`src/rtl/lut_neuron_prog.sv`:
```
// Programmable LUT neuron array: NUM_CH independent lookup tables fed by a
// 2-stage valid/ready pipeline, with a LOAD/RUN/DRAIN mode FSM that only
// permits table writes while the datapath is idle.
`timescale 1ns/1ps

module lut_neuron_prog #(
    parameter int IN_BITS  = 6,
    parameter int OUT_BITS = 1,
    parameter int NUM_CH   = 4,
    localparam int CH_W    = (NUM_CH > 1) ? $clog2(NUM_CH) : 1,
    localparam int DEPTH   = 1 << IN_BITS
) (
    input  logic                         clk,
    input  logic                         rst_n,
    input  logic                         cfg_we,
    input  logic [CH_W-1:0]              cfg_ch,
    input  logic [IN_BITS-1:0]           cfg_addr,
    input  logic [OUT_BITS-1:0]          cfg_data,
    input  logic                         cfg_commit,
    input  logic                         cfg_unlock,
    output logic                         cfg_err,
    output logic                         running,
    input  logic                         in_valid,
    output logic                         in_ready,
    input  logic [NUM_CH*IN_BITS-1:0]    in_data,
    output logic                         out_valid,
    input  logic                         out_ready,
    output logic [NUM_CH*OUT_BITS-1:0]   out_data
);

    typedef enum logic [1:0] {
        LOAD  = 2'd0,
        RUN   = 2'd1,
        DRAIN = 2'd2
    } state_e;

    state_e                       state_q, state_d;
    logic                         cfg_err_q, cfg_err_d;
    logic                         s1_valid_q;
    logic [NUM_CH*IN_BITS-1:0]    s1_data_q;
    logic                         out_valid_q;
    logic [NUM_CH*OUT_BITS-1:0]   out_data_q;
    logic [NUM_CH*OUT_BITS-1:0]   lookup;
    logic [OUT_BITS-1:0]          tbl_q [NUM_CH][DEPTH];

    logic ch_ok, wr_ok, en, accept, pipe_empty;

    // The channel select may be wider than needed when NUM_CH is not a power of two.
    assign ch_ok      = ({1'b0, cfg_ch} < (CH_W+1)'(NUM_CH));
    assign wr_ok      = cfg_we && ch_ok && (state_q == LOAD);
    assign cfg_err_d  = cfg_we && !wr_ok;

    // Whole pipeline advances together whenever the output slot is free or being taken.
    assign en         = !out_valid_q || out_ready;
    assign in_ready   = (state_q == RUN) && en;
    assign accept     = in_valid && in_ready;
    assign pipe_empty = !s1_valid_q && !out_valid_q;

    assign running    = (state_q == RUN);
    assign cfg_err    = cfg_err_q;
    assign out_valid  = out_valid_q;
    assign out_data   = out_data_q;

    // Mode state register and write-error flag.
    always_ff @(posedge clk or negedge rst_n) begin
        if (!rst_n) begin
            state_q   <= LOAD;
            cfg_err_q <= 1'b0;
        end else begin
            // NOTE: sequential state uses non-blocking assignments so every
            // register samples pre-edge values, independent of statement order.
            state_q   <= state_d;
            cfg_err_q <= cfg_err_d;
        end
    end

    // Mode transitions: commit only from LOAD, unlock only from RUN, drain until empty.
    always_comb begin
        // NOTE: default first so no path through the case leaves state_d unassigned (no latch).
        state_d = state_q;
        unique case (state_q)
            LOAD:    if (cfg_commit) state_d = RUN;
            RUN:     if (cfg_unlock) state_d = DRAIN;
            DRAIN:   if (pipe_empty) state_d = LOAD;
            default: state_d = LOAD;
        endcase
    end

    // Table storage: written only in LOAD with an in-range channel.
    // NOTE: the tables are a memory and deliberately have no reset, so contents
    // survive rst_n and the array can map onto RAM/LUT-RAM resources.
    always_ff @(posedge clk) begin
        if (wr_ok) tbl_q[cfg_ch][cfg_addr] <= cfg_data;
    end

    // Per-channel combinational lookup from the stage-1 register, all channels in parallel.
    always_comb begin
        lookup = '0;
        for (int c = 0; c < NUM_CH; c++) begin
            lookup[c*OUT_BITS +: OUT_BITS] = tbl_q[c][s1_data_q[c*IN_BITS +: IN_BITS]];
        end
    end

    // Two pipeline stages sharing one advance enable; both hold while output is stalled.
    always_ff @(posedge clk or negedge rst_n) begin
        if (!rst_n) begin
            s1_valid_q  <= 1'b0;
            s1_data_q   <= '0;
            out_valid_q <= 1'b0;
            out_data_q  <= '0;
        end else if (en) begin
            s1_valid_q  <= accept;
            if (accept) s1_data_q <= in_data;
            out_valid_q <= s1_valid_q;
            if (s1_valid_q) out_data_q <= lookup;
        end
    end

endmodule

```
`config.mk`:
```
export PLATFORM = ihp-sg13g2
export DESIGN_NAME = lut_neuron_prog
export DESIGN_NICKNAME = d
export VERILOG_FILES = /design/src/rtl/lut_neuron_prog.sv
export SDC_FILE = /design/constraint.sdc
export NUM_CORES = 1
export LEC_CHECK = 0
export ABC_AREA = 1
export BUFFER_PORTS_ARGS = -buffer_cell sg13g2_buf_4
export CORE_UTILIZATION = 62
export CTS_CLUSTER_SIZE = 7
export DETAILED_ROUTE_END_ITERATION = 16
export HOLD_SLACK_MARGIN = 0.15
export PLACE_DENSITY_LB_ADDON = 0.15
export REMOVE_ABC_BUFFERS = 1
export SLEW_MARGIN = 20
export SYNTH_ARGS = -nofsm -noshare
export SYNTH_HDL_FRONTEND = slang
export SYNTH_SLANG_ARGS = --single-unit
```
`constraint.sdc`:
```
create_clock -name clk -period 1.4 [get_ports clk]
set_input_delay 0.35 -clock clk [delete_from_list [all_inputs] [get_ports clk]]
set_output_delay 0.35 -clock clk [all_outputs]
set_load 0.05 [all_outputs]
```
### Yosys cells after proc, flatten, opt, wreduce, memory -nomap -nowiden

Memory sizes are Yosys's and may differ from the RTL's.
Index checks and enable logic that the tools add are counted.

| storage, ports and cells | value |
|---|---|
| input bits | 40 |
| logic and storage cells | 57 |
| register bits | 33 |
| output and inout bits | 8 |
| memory bits (writable) | 256 |
| memories | 1 |

| operators by class | value |
|---|---|
| eq/ne operators | 5 |
| mux-type cells | 20 |
| bitwise gates (word level) | 5 |
| reduce and logical (&&, ||, !) cells | 14 |
| order comparisons | 6 |

Memories:

| name | words | width | rd ports | clocked after memory_dff | wr ports | line | source |
|---|---|---|---|---|---|---|---|
| tbl_q | 4 | 64 | 4 | 0 | 1 | 44 | `logic [OUT_BITS-1:0] tbl_q [NUM_CH][DEPTH];` |

Operators by type and width:

| cell | number |
|---|---|
| $mux W64 | 1 |
| $ge A7 B7 Y1 const B | 5 |
| $not A6 Y7 | 5 |
| $bmux W1 S6 | 4 |
| $mux W1 | 10 |
| $lt A7 B1 Y1 const B | 1 |
| $demux W1 S6 | 1 |
| $logic_and A1 B1 Y1 | 6 |
| $mux W2 | 3 |
| $ne A2 B2 Y1 const B | 3 |
| $pmux W2 S3 | 1 |
| $reduce_and A2 Y1 | 2 |
| $logic_not A1 Y1 | 3 |
| $reduce_and A3 Y1 | 1 |
| $eq A2 B1 Y1 const B | 1 |
| $eq A2 B2 Y1 const B | 1 |
| $logic_not A2 Y1 | 1 |
| $logic_or A1 B1 Y1 | 1 |

### Depth between registers and ports, before layout

Gate-level depths: netlist of the first run.

| logic depth | value |
|---|---|
| depth in word-level cells | 6 |
| mapped depth | 13 |
| mapped depth without buffers | 11 |

### Worst setup path after synthesis of the first run

OpenSTA, ideal clock, no wires.

| path | value |
|---|---|
| path type | register to register |
| start point | register state_q[0] |
| end point | register s1_data_q[13] |
| slack | -0.196 ns |
| buffers on the path | 2 |
| cell stages (with the launch flop) | 9 |
| required time | 1.277 ns |
| clock period less this slack | 1.596 ns |
| data arrival time | 1.473 ns |
| library setup time | 0.123 ns |
| path through | dfrbpq_1 -> inv_1 -> nor2_1 -> inv_1 -> nor2_1 -> nand2_2 -> buf_2 -> buf_4 -> a21oi_1 |

| between the ends | value |
|---|---|
| word-level cells in the longest chain between the ends | 4 |

RTL lines:

| item | line | source |
|---|---|---|
| from (decl) | 37 | `state_e state_q, state_d;` |
| from (signal assigned) | 72 | `state_q <= state_d;` |
| $eq A2 B1 Y1 | n/a |  |
| net running | 22 | `output logic running,` |
| $logic_and A1 B1 Y1 | 55 | `assign in_ready = (state_q == RUN) && en;` |
| net in_ready | 24 | `output logic in_ready,` |
| $logic_and A1 B1 Y1 | 56 | `assign accept = in_valid && in_ready;` |
| $reduce_and A2 Y1 (no source line) | n/a |  |
| to (signal assigned) | 113 | `if (accept) s1_data_q <= in_data;` |
| to (decl) | 40 | `logic [NUM_CH*IN_BITS-1:0] s1_data_q;` |

The timed path passes the listed nets, and every way through them passes these cells.
A chain may end at the register's enable or synchronous reset.

### Final worst setup path of the first run

| path | value |
|---|---|
| start point | register s1_data_q[8] |
| end point | register out_data_q[1] (netlist: out_data[1]) |

| between the ends | value |
|---|---|
| word-level cells in the longest chain between the ends | 4 |

RTL lines:

| item | line | source |
|---|---|---|
| $not A6 Y7 (implied by the code) | 100 | `lookup[c*OUT_BITS +: OUT_BITS] = tbl_q[c][s1_data_q[c*IN_BITS +: IN_BITS]];` |
| $bmux W1 S6 | 100 |  |
| $mux W1 (implied by the code) (2 in a row) | 100 |  |
| to (signal assigned) | 115 | `if (s1_valid_q) out_data_q <= lookup;` |
| to (decl) | 42 | `logic [NUM_CH*OUT_BITS-1:0] out_data_q;` |

Every way passes these cells. The select of a mux whose other input is x is not followed.

==> results.yml, run 1 <==
power_and_ir_drop:
  leakage_nw: 786
  power_density_mw_per_mm2: 759
  peakVddDrop_uv: 21600
  finalPower_mw: 26.9
route:
  routed_wirelength_mm: 66.3
  drc_errors: 0
  drt-pass1-iter-count: 5
  wire_per_inst_microns: 26.2
  antenna_left: 0
  num_vias: 15100
  post_drt_via_cell_ratio: 5.98
  drt_iter0_drc: 1201
setup_path:
  rr_endpoint: "out_data[1]"
  rrSetupSlack_ns: 0.04
  crit_path_max_fanout: 6
  arrival_ns: 1.57
  cp_data_required_time_ns: 1.60
  crit_type: "flip-flop to flip-flop"
  critPathCaptureType: "flip-flop"
  setup.worst_path.start: "s1_data_q[8]"
  reg2reg_from: "s1_data_q[8]"
  r2r_cells: 12
  startpoint_type: "flip-flop"
finish:
  nets: 2562
  antenna_cells_inserted: 0
  final_cell_count_no_fill: 2527
  drive_gt1_share_pct: 14.8
  finalInstanceArea_sq_mm: 0.0354
  syn_to_final_growth_pct: 25.8
placement:
  placed_cells_incl_taps: 2455
  gp_congestion: 0.508
  place_area_sq_mm: 0.0327
  port_buffers: 47
  dp_hpwl_mm: 51.8
outcome:
  status: "finished, final reports clean"
clocking:
  clk-insertion-delay-late_ns: 0.32
  cts_buffer_depth: 3
  clk_pin_slew_ns: 0.03
  cts_inserted_buffers: 51
  cts_tree: "built"
  ctsHoldBuffers: 0
  root_buffer: "buf_8"
  clock_sinks: 289
  htreeDepth: 3
global_route:
  antenna_found_initial: 0
  metal4_usage_pct: 1.12
  grt.total_usage_pct: 13.9
  grt_pass1_wl_mm: 99.4
  grt_pass1_vias: 14200
  grt_max_degree: 9
  top_usage_layer: "Metal2"
  grt.metal3_usage_pct: 20.9
  use_metal2_pct: 35.1
  grt-ovfl-total: 0
synthesis:
  synth_top_flop_cell: "dfrbpq_1"
  syn_inst: 1968
  synth_most_common_cell: "nand2_1"
  ys_types: 21
  ys_ff_latch: 289
  synth_top_cell_area_share_pct: 50.3
  synth_commonest_cells: "nand2_1, dfrbpq_1, o21ai_1, nand3_1, inv_1"
  yosysTopAreaCell: "dfrbpq_1"
  ys.warnings.count: 1
  syn_area_sq_mm: 0.0281
  yosysSeqAreaShare_pct: 50.3
  synth.avg_cell_area_sq_um: 14.3
  synth_area_leaders: "dfrbpq_1, nand2_1, o21ai_1"
timing:
  drv_fanout: 0
  max_freq_ghz: 0.734
  min_period_ns: 1.36
  hold_viol: 0
  min_period_over_period_pct: 97.3
  worst_slew_pin_slew_ns: 0.330
  final_max_slew_viol_count: 0
  fin_hold_ws_ns: 0.191
  setup_viol: 0
  rsz0062_at_grt: "true"
  max-slew-margin-rel_pct: 86.8
  fin_skew_ns: 0.00764
min_path:
  min-delay-start: "cfg_we"
  min_path_type: "primary input to flip-flop"
  holdPathEnd: "cfg_err"
  holdPathStages: 2
run:
  drv_cap: 0
floorplan:
  die_area_sq_mm: 0.0615
  rows: 55
  taps: 0
  die_width_microns: 248
  coreArea_sq_mm: 0.0442
  dieHeight_microns: 248
  ios: 48
  initial_core_util_pct: 63.7
-- critical path: stages, from the launching register on --
cell and delay, ns:
dfrbpq_2 0.22, buf_8 0.10, buf_8 0.08, buf_1 0.12, nor2_1 0.08, nand3b_1 0.08, nand3_1 0.15, nand3_1 0.08
nand3_1 0.12, nand2_2 0.08, nand2_1 0.05, nand3_1 0.04, nand2_1 0.05
-- kinds of logic (layout without fill, tap and decap cells) --
family                 count (synthesis)  after routing  synth area share [%]
other                                  1            256                0.0258
flip-flops                           289            289                  50.3
buffers and inverters                233            537                  6.05
AND/OR/NAND/NOR                     1096           1096                  32.4
AO/OA/AOI/OAI                        349            349                  11.3
-- layer usage --
layer	vias up	routed length [microns]
Metal5	-	91
Metal4	19	5290
Metal3	738	27500
Metal2	6890	33400
Metal1	7473	-
-- through the flow --
step / TNS, ns / worst slack, ns / utilization [%]
2_1_floorplan: -491.16 / -1.87 / -
3_3_place_gp: -0.0563 / -0.0264 / 73.9
3_5_place_dp: -2.67 / -0.115 / 74.0
4_1_cts: 0 / 0.0127 / 79.5
5_1_grt: -0.0910 / -0.0430 / 80.1
6_report: 0 / 0.0383 / 80.1
-- what timing repair did --
item                       4_1_cts  5_1_grt
setup endpoints to repair        2       20
setup buffers                    0       14
resized for setup                3       19
pin swaps                        0       15
-- area by class of cell --
type	instances	area, sq um
Clock buffer	58	2430
Timing Repair Buffer	363	4010
Sequential cell	289	14200
Multi-Input combinational cell	1445	12300
Inverter	116	651
Fill cell	1833	8790
Tie cell	256	1860
-- report_power, final --
| group | total, mW | internal, mW | switching [mW] |
|---|---|---|---|
| Clock | 8.18 | 5.52 | 2.65 |
| Sequential | 12.7 | 12.2 | 0.428 |
| Combinational | 6.05 | 2.30 | 3.75 |
| Total | 26.9 | 20.0 | 6.84 |
-- worst max-delay path by stage --
stage                        end  slack [ns]  cells past startpoint
floorplan            tbl_q[0][0]       -1.87                      2
global placement    tbl_q[3][45]       -0.03                      8
detailed placement  tbl_q[0][11]       -0.12                      9
CTS                  out_data[2]        0.01                     12
global route         out_data[2]       -0.04                     12
finish               out_data[1]        0.04                     12
-- flip-flops by register name, indices dropped and copies added, names as in the netlist --
signal / cells
out_data: 4
state_q: 2
cfg_err: 1
tbl_q: 256
out_valid: 1
s1_data_q: 24
s1_valid_q: 1
-- layout by cell type (no fill, tap or decap) --
master	count
nand2b_1	76
nor2_1	47
a21oi_1	67
o21ai_1	280
nand3_1	159
inv_2	5
a22oi_1	1
inv_1	109
buf_16	49
buf_4	69
dfrbpq_1	287
a21oi_2	1
buf_8	53
nor3_2	48
buf_1	166
inv_4	2
dfrbpq_2	2
tiehi	256
nor2b_1	7
nand3b_1	13
nand2_1	677
buf_2	84
nand2_2	42
nor2_2	18
nor3_1	9
Power figures use the tool's default switching activity.
==> run 2: changes to the inputs <==
- CORE_ASPECT_RATIO: unset -> 1.4
- CORE_UTILIZATION: 62 -> 63
- CTS_BUF_LIST: unset -> sg13g2_buf_2 sg13g2_buf_4 sg13g2_buf_8
==> results.yml, run 2 (synthesis results as in run 1) <==
outcome:
  status: "finished, final reports clean"
floorplan:
  ios: 48
  die_area_sq_mm: 0.0609
  taps: 0
  initial_core_util_pct: 64.3
  die_width_microns: 214
  coreArea_sq_mm: 0.0438
  rows: 65
  dieHeight_microns: 285
timing:
  hold_viol: 0
  min_period_over_period_pct: 96.0
  tns_ns: 0
  drv_fanout: 0
  fin_skew_ns: 0.0133
  max-slew-margin-rel_pct: 86.2
  rsz0062_at_grt: "true"
  final_max_slew_viol_count: 0
  max_freq_ghz: 0.744
  min_period_ns: 1.34
  setup_viol: 0
  worst_slew_pin_slew_ns: 0.346
route:
  post_drt_via_cell_ratio: 6.03
  wl_metal4_mm: 6.05
  wl_metal2_mm: 33.5
  routed_wirelength_mm: 67.3
  num_vias: 14900
  drt-pass1-iter-count: 4
  routed.top_layer: "Metal5"
  antenna_left: 0
  drc_errors: 0
  wire_per_inst_microns: 27.2
  drt_iter0_drc: 1245
  route.metal3.wl_mm: 27.8
setup_path:
  crit_path_max_fanout: 7
  cp_slowest_cell: "dfrbpq_2"
  arrival_ns: 1.52
  path_buf_inv: 2
  critPathCaptureType: "flip-flop"
  cpMostUsedCell: "nand3_1"
  crit_path_cell_trace: "buf_4 -> buf_4 -> a21oi_1 -> o21ai_1 -> nand3_1 -> nand3_1 -> nand3_1 -> nand3_1 -> nand2_1 -> nand2_1 -> nand2_1"
  crit_type: "flip-flop to flip-flop"
  max_stage_delay_ns: 0.22
  startpoint_type: "flip-flop"
  cp_data_required_time_ns: 1.57
  critPathTopFamily: "simple AND/OR/NAND/NOR gates"
finish:
  top_register: "tbl_q"
  largest_reg_flops: 256
  final_util_pct: 77.5
  antenna_cells_inserted: 0
  syn_to_final_growth_pct: 20.5
  final_common_cell: "nand2_1"
  final_cell_mix: "nand2_1, dfrbpq_1, o21ai_1"
  nets: 2507
  regArea_sq_mm: 0.0142
  drive_gt1_share_pct: 14.2
  fillers: 1953
  multi_input_area_sq_mm: 0.0123
global_route:
  antenna_found_initial: 0
  grt.total_usage_pct: 14.6
  grt_max_degree: 9
  grt_pass1_wl_mm: 101
  grt_pass1_vias: 14200
  grt-ovfl-total: 0
clocking:
  htreeDepth: 3
  cts_tree: "built"
  cts_inserted_buffers: 51
  cts_setup_buffers: 0
  root_buffer: "buf_8"
  clk_pin_slew_ns: 0.03
  clock_sinks: 289
  cts_buffer_depth: 3
  clk-insertion-delay-late_ns: 0.30
power_and_ir_drop:
  peakVddDrop_uv: 15600
  leakage_nw: 801
  power_density_mw_per_mm2: 713
run:
  drv_cap: 0
placement:
  gp_congestion: 0.536
  port_buffers: 47
  dp_hpwl_mm: 53.3
min_path:
  min_path_type: "primary input to flip-flop"
==> run 2: cell count changes in the layout (fill, tap and decap cells not counted), moves of 2 or more <==
cell,change
buf_8,+46
buf_1,-33
buf_2,-25
buf_16,-48
buf_4,+4
nand2_2,-2
nand2_1,+2
==> run 2: layer usage <==
layer   up-vias  track usage [%]
Metal5        -                0
Metal4        7             1.39
Metal3      735             21.7
Metal2     6798             36.8
Metal1     7364                -
==> run 2: final timing paths <==
path / from / to / slack (ns) / depth (start not counted)
setup / recovery: s1_data_q[2] / out_data[0] / 0.06 / 11
hold / removal: cfg_we / cfg_err / 0.23 / 2
setup reg to reg: s1_data_q[2] / out_data[0] / 0.06 / 11
hold reg to reg: tbl_q[0][12] / tbl_q[0][12] / 0.29 / 2
max in group asynchronous: rst_n / s1_data_q[5] / 0.81 / 2
min in group asynchronous: rst_n / out_data[2] / 0.27 / 1
==> run 2: metrics by stage <==
stage / instance area, sq um / worst slack [ns] / hold slack (ns) / std cells / power (mW)
floorplan: 28900 / -1.87 / 0.265 / 2106 / 15.6
global placement: 32400 / 0.0110 / 0.275 / 2414 / 18.6
detailed placement: 32400 / -0.0520 / 0.279 / 2414 / 18.7
CTS: 33800 / 0.0284 / 0.207 / 2472 / 23.8
global route: 33900 / -0.0135 / 0.198 / 2472 / 25.0
finish: 33900 / 0.0555 / 0.227 / 2472 / 24.2
==> run 2: area by class of cell <==
| cell class | instances | area share, % |
|---|---|---|
| clock buffers | 57 | 3.96 |
| tie cells | 256 | 5.48 |
| repair buffers | 308 | 10.6 |
| flip-flops and latches | 289 | 41.8 |
| multi-input cells | 1445 | 36.2 |
| inverters | 116 | 1.93 |
| clock inverters | 1 | 0.0321 |
==> run 2: what timing repair did <==
action	in CTS	in global routing
gates resized for setup	0	29
setup endpoints to repair	0	7
hold buffers	0	0
==> run 2: where the power goes <==
group | internal (mW) | switching, mW
Sequential | 12.2 | 0.400
Clock | 3.00 | 2.22
Combinational | 2.39 | 3.98
Total | 17.6 | 6.60
==> run 3: changes to the inputs <==
- ABC_AREA: 1 -> 0
==> results.yml, run 3 <==
timing:
  setup_viol: 0
  tns_ns: 0
  max_freq_ghz: 0.762
  max-slew-margin-rel_pct: 89.9
  min_period_ns: 1.31
  min_period_over_period_pct: 93.7
  rsz0062_at_grt: "false"
  drv_fanout: 0
  hold_viol: 0
  fin_skew_ns: 0.00854
  final_max_slew_viol_count: 0
  worst_slew_pin_slew_ns: 0.252
  fin_hold_ws_ns: 0.223
finish:
  syn_to_final_growth_pct: 18.0
  top_register: "tbl_q"
  largest_reg_flops: 256
  nets: 1725
  finalInstanceArea_sq_mm: 0.0320
  drive_gt1_share_pct: 12.4
  final_common_cell: "mux2_1"
  final_cell_mix: "mux2_1, dfrbpq_1, tiehi"
  antenna_cells_inserted: 0
  final_util_pct: 75.7
synthesis:
  synth_most_common_cell: "mux2_1"
  synth_commonest_cells: "mux2_1, dfrbpq_1, nor2_1, nand2_1, buf_1"
  ys_ff_latch: 289
  synth_top_flop_cell: "dfrbpq_1"
  syn_area_sq_mm: 0.0271
  ys_types: 31
  synth.avg_cell_area_sq_um: 21.4
  synth_top_cell_area_share_pct: 52.2
  yosysTopAreaCell: "dfrbpq_1"
  syn_inst: 1266
  ys.warnings.count: 1
  synth_area_leaders: "dfrbpq_1, mux2_1, mux4_1"
  yosysSeqAreaShare_pct: 52.2
clocking:
  cts_buffer_depth: 3
  htreeDepth: 3
  clk_pin_slew_ns: 0.03
  cts_inserted_buffers: 51
  root_buffer: "buf_8"
  cts_tree: "built"
  ctsHoldBuffers: 0
  clk-insertion-delay-late_ns: 0.30
  clock_sinks: 289
floorplan:
  die_width_microns: 210
  rows: 64
  taps: 0
  ios: 48
  initial_core_util_pct: 64.2
  die_area_sq_mm: 0.0590
  dieHeight_microns: 281
  coreArea_sq_mm: 0.0423
setup_path:
  cp_data_required_time_ns: 1.58
  rrSetupSlack_ns: 0.09
  setup.worst_path.start: "s1_data_q[1]"
  critPathCaptureType: "flip-flop"
  r2r_cells: 6
  arrival_ns: 1.49
  crit_type: "flip-flop to flip-flop"
  crit_path_max_fanout: 8
  startpoint_type: "flip-flop"
  rr_endpoint: "out_data[0]"
  reg2reg_from: "s1_data_q[1]"
route:
  antenna_left: 0
  drc_errors: 0
  routed_wirelength_mm: 54.5
  drt_iter0_drc: 729
  drt-pass1-iter-count: 4
  post_drt_via_cell_ratio: 6.10
  num_vias: 10300
  wire_per_inst_microns: 32.2
global_route:
  antenna_found_initial: 0
  grt_max_degree: 9
  grt.total_usage_pct: 12.3
  grt_pass1_wl_mm: 80.7
  grt_pass1_vias: 10500
  grt-ovfl-total: 0
min_path:
  holdPathEnd: "state_q[1]"
  holdPathStages: 3
  min-delay-start: "cfg_unlock"
  min_path_type: "primary input to flip-flop"
placement:
  gp_congestion: 0.509
  place_area_sq_mm: 0.0306
  port_buffers: 47
  dp_hpwl_mm: 42.6
run:
  drv_cap: 0
outcome:
  status: "finished, final reports clean"
power_and_ir_drop:
  power_density_mw_per_mm2: 742
  peakVddDrop_uv: 10200
  leakage_nw: 849
run 3: cell types whose count changed after synthesis, sizes merged, moves of 46 or more:
cell and change:
nand3 -149, inv -105, mux2 +308, mux4 +59, nor3 -53, a21oi -65
nor2 +162, nand2b -46, o21ai -275, nand2 -626
run 3: kinds of logic after synthesis:
group / synth area share, %
AO/OA/AOI/OAI: 1.04
buffers and inverters: 4.57
flip-flops: 52.2
multiplexers: 28.9
other: 0.0268
AND/OR/NAND/NOR: 13.3
run 3: layer usage:
layer / GRT usage [%] / up-vias / wire (microns)
Metal1: - / 5252 / -
Metal3: 16.8 / 324 / 21100
Metal2: 33.9 / 4728 / 30300
Metal5: 0 / - / 30
Metal4: 0.915 / 6 / 2990
run 3: repair_timing:
action / CTS / global route
setup endpoints to repair: 0 / 2
gates resized for setup: 0 / 2
setup buffers: 0 / 2
run 3: critical path, stage by stage, from the launching register on:
cell	delay, ns
dfrbpq_1	0.27
buf_8	0.15
mux2_1	0.16
mux4_1	0.27
and2_1	0.11
nor4_1	0.15
nor4_1	0.08
run 3: through the flow:
stage	total power [mW]	instances	setup WS, ns
after floorplan	16.5	1391	-0.541
after global placement	18.6	1630	-0.0727
after detailed placement	18.6	1630	-0.0779
after CTS	23.7	1688	0.00862
after global routing	24.4	1690	0.00132
final	23.7	1690	0.0877
run 3: where the power goes:
| part | switching [mW] | internal (mW) | total, mW |
|---|---|---|---|
| clock network | 2.17 | 3.00 | 5.17 |
| logic | 2.29 | 3.40 | 5.69 |
| registers | 0.570 | 12.3 | 12.9 |
| total | 5.03 | 18.7 | 23.7 |
run 3: worst max-delay path by stage:
stage,depth (start not counted),endpoint,slack [ns]
CTS,4,in_ready,0.009
global route,4,in_ready,0.001
finish,6,out_data[0],0.09
floorplan,4,s1_data_q[19],-0.54
detailed placement,8,tbl_q[2][43],-0.08
global placement,8,tbl_q[1][21],-0.07
run 3: cell type report:
cell class	count	area, sq um
clock inverters	1	10.9
fillers	1710	10300
inverters	11	59.9
repair buffers	241	2850
multi-input cells	835	11700
tie cells	256	1860
flip-flops and latches	289	14200
clock buffers	57	1340
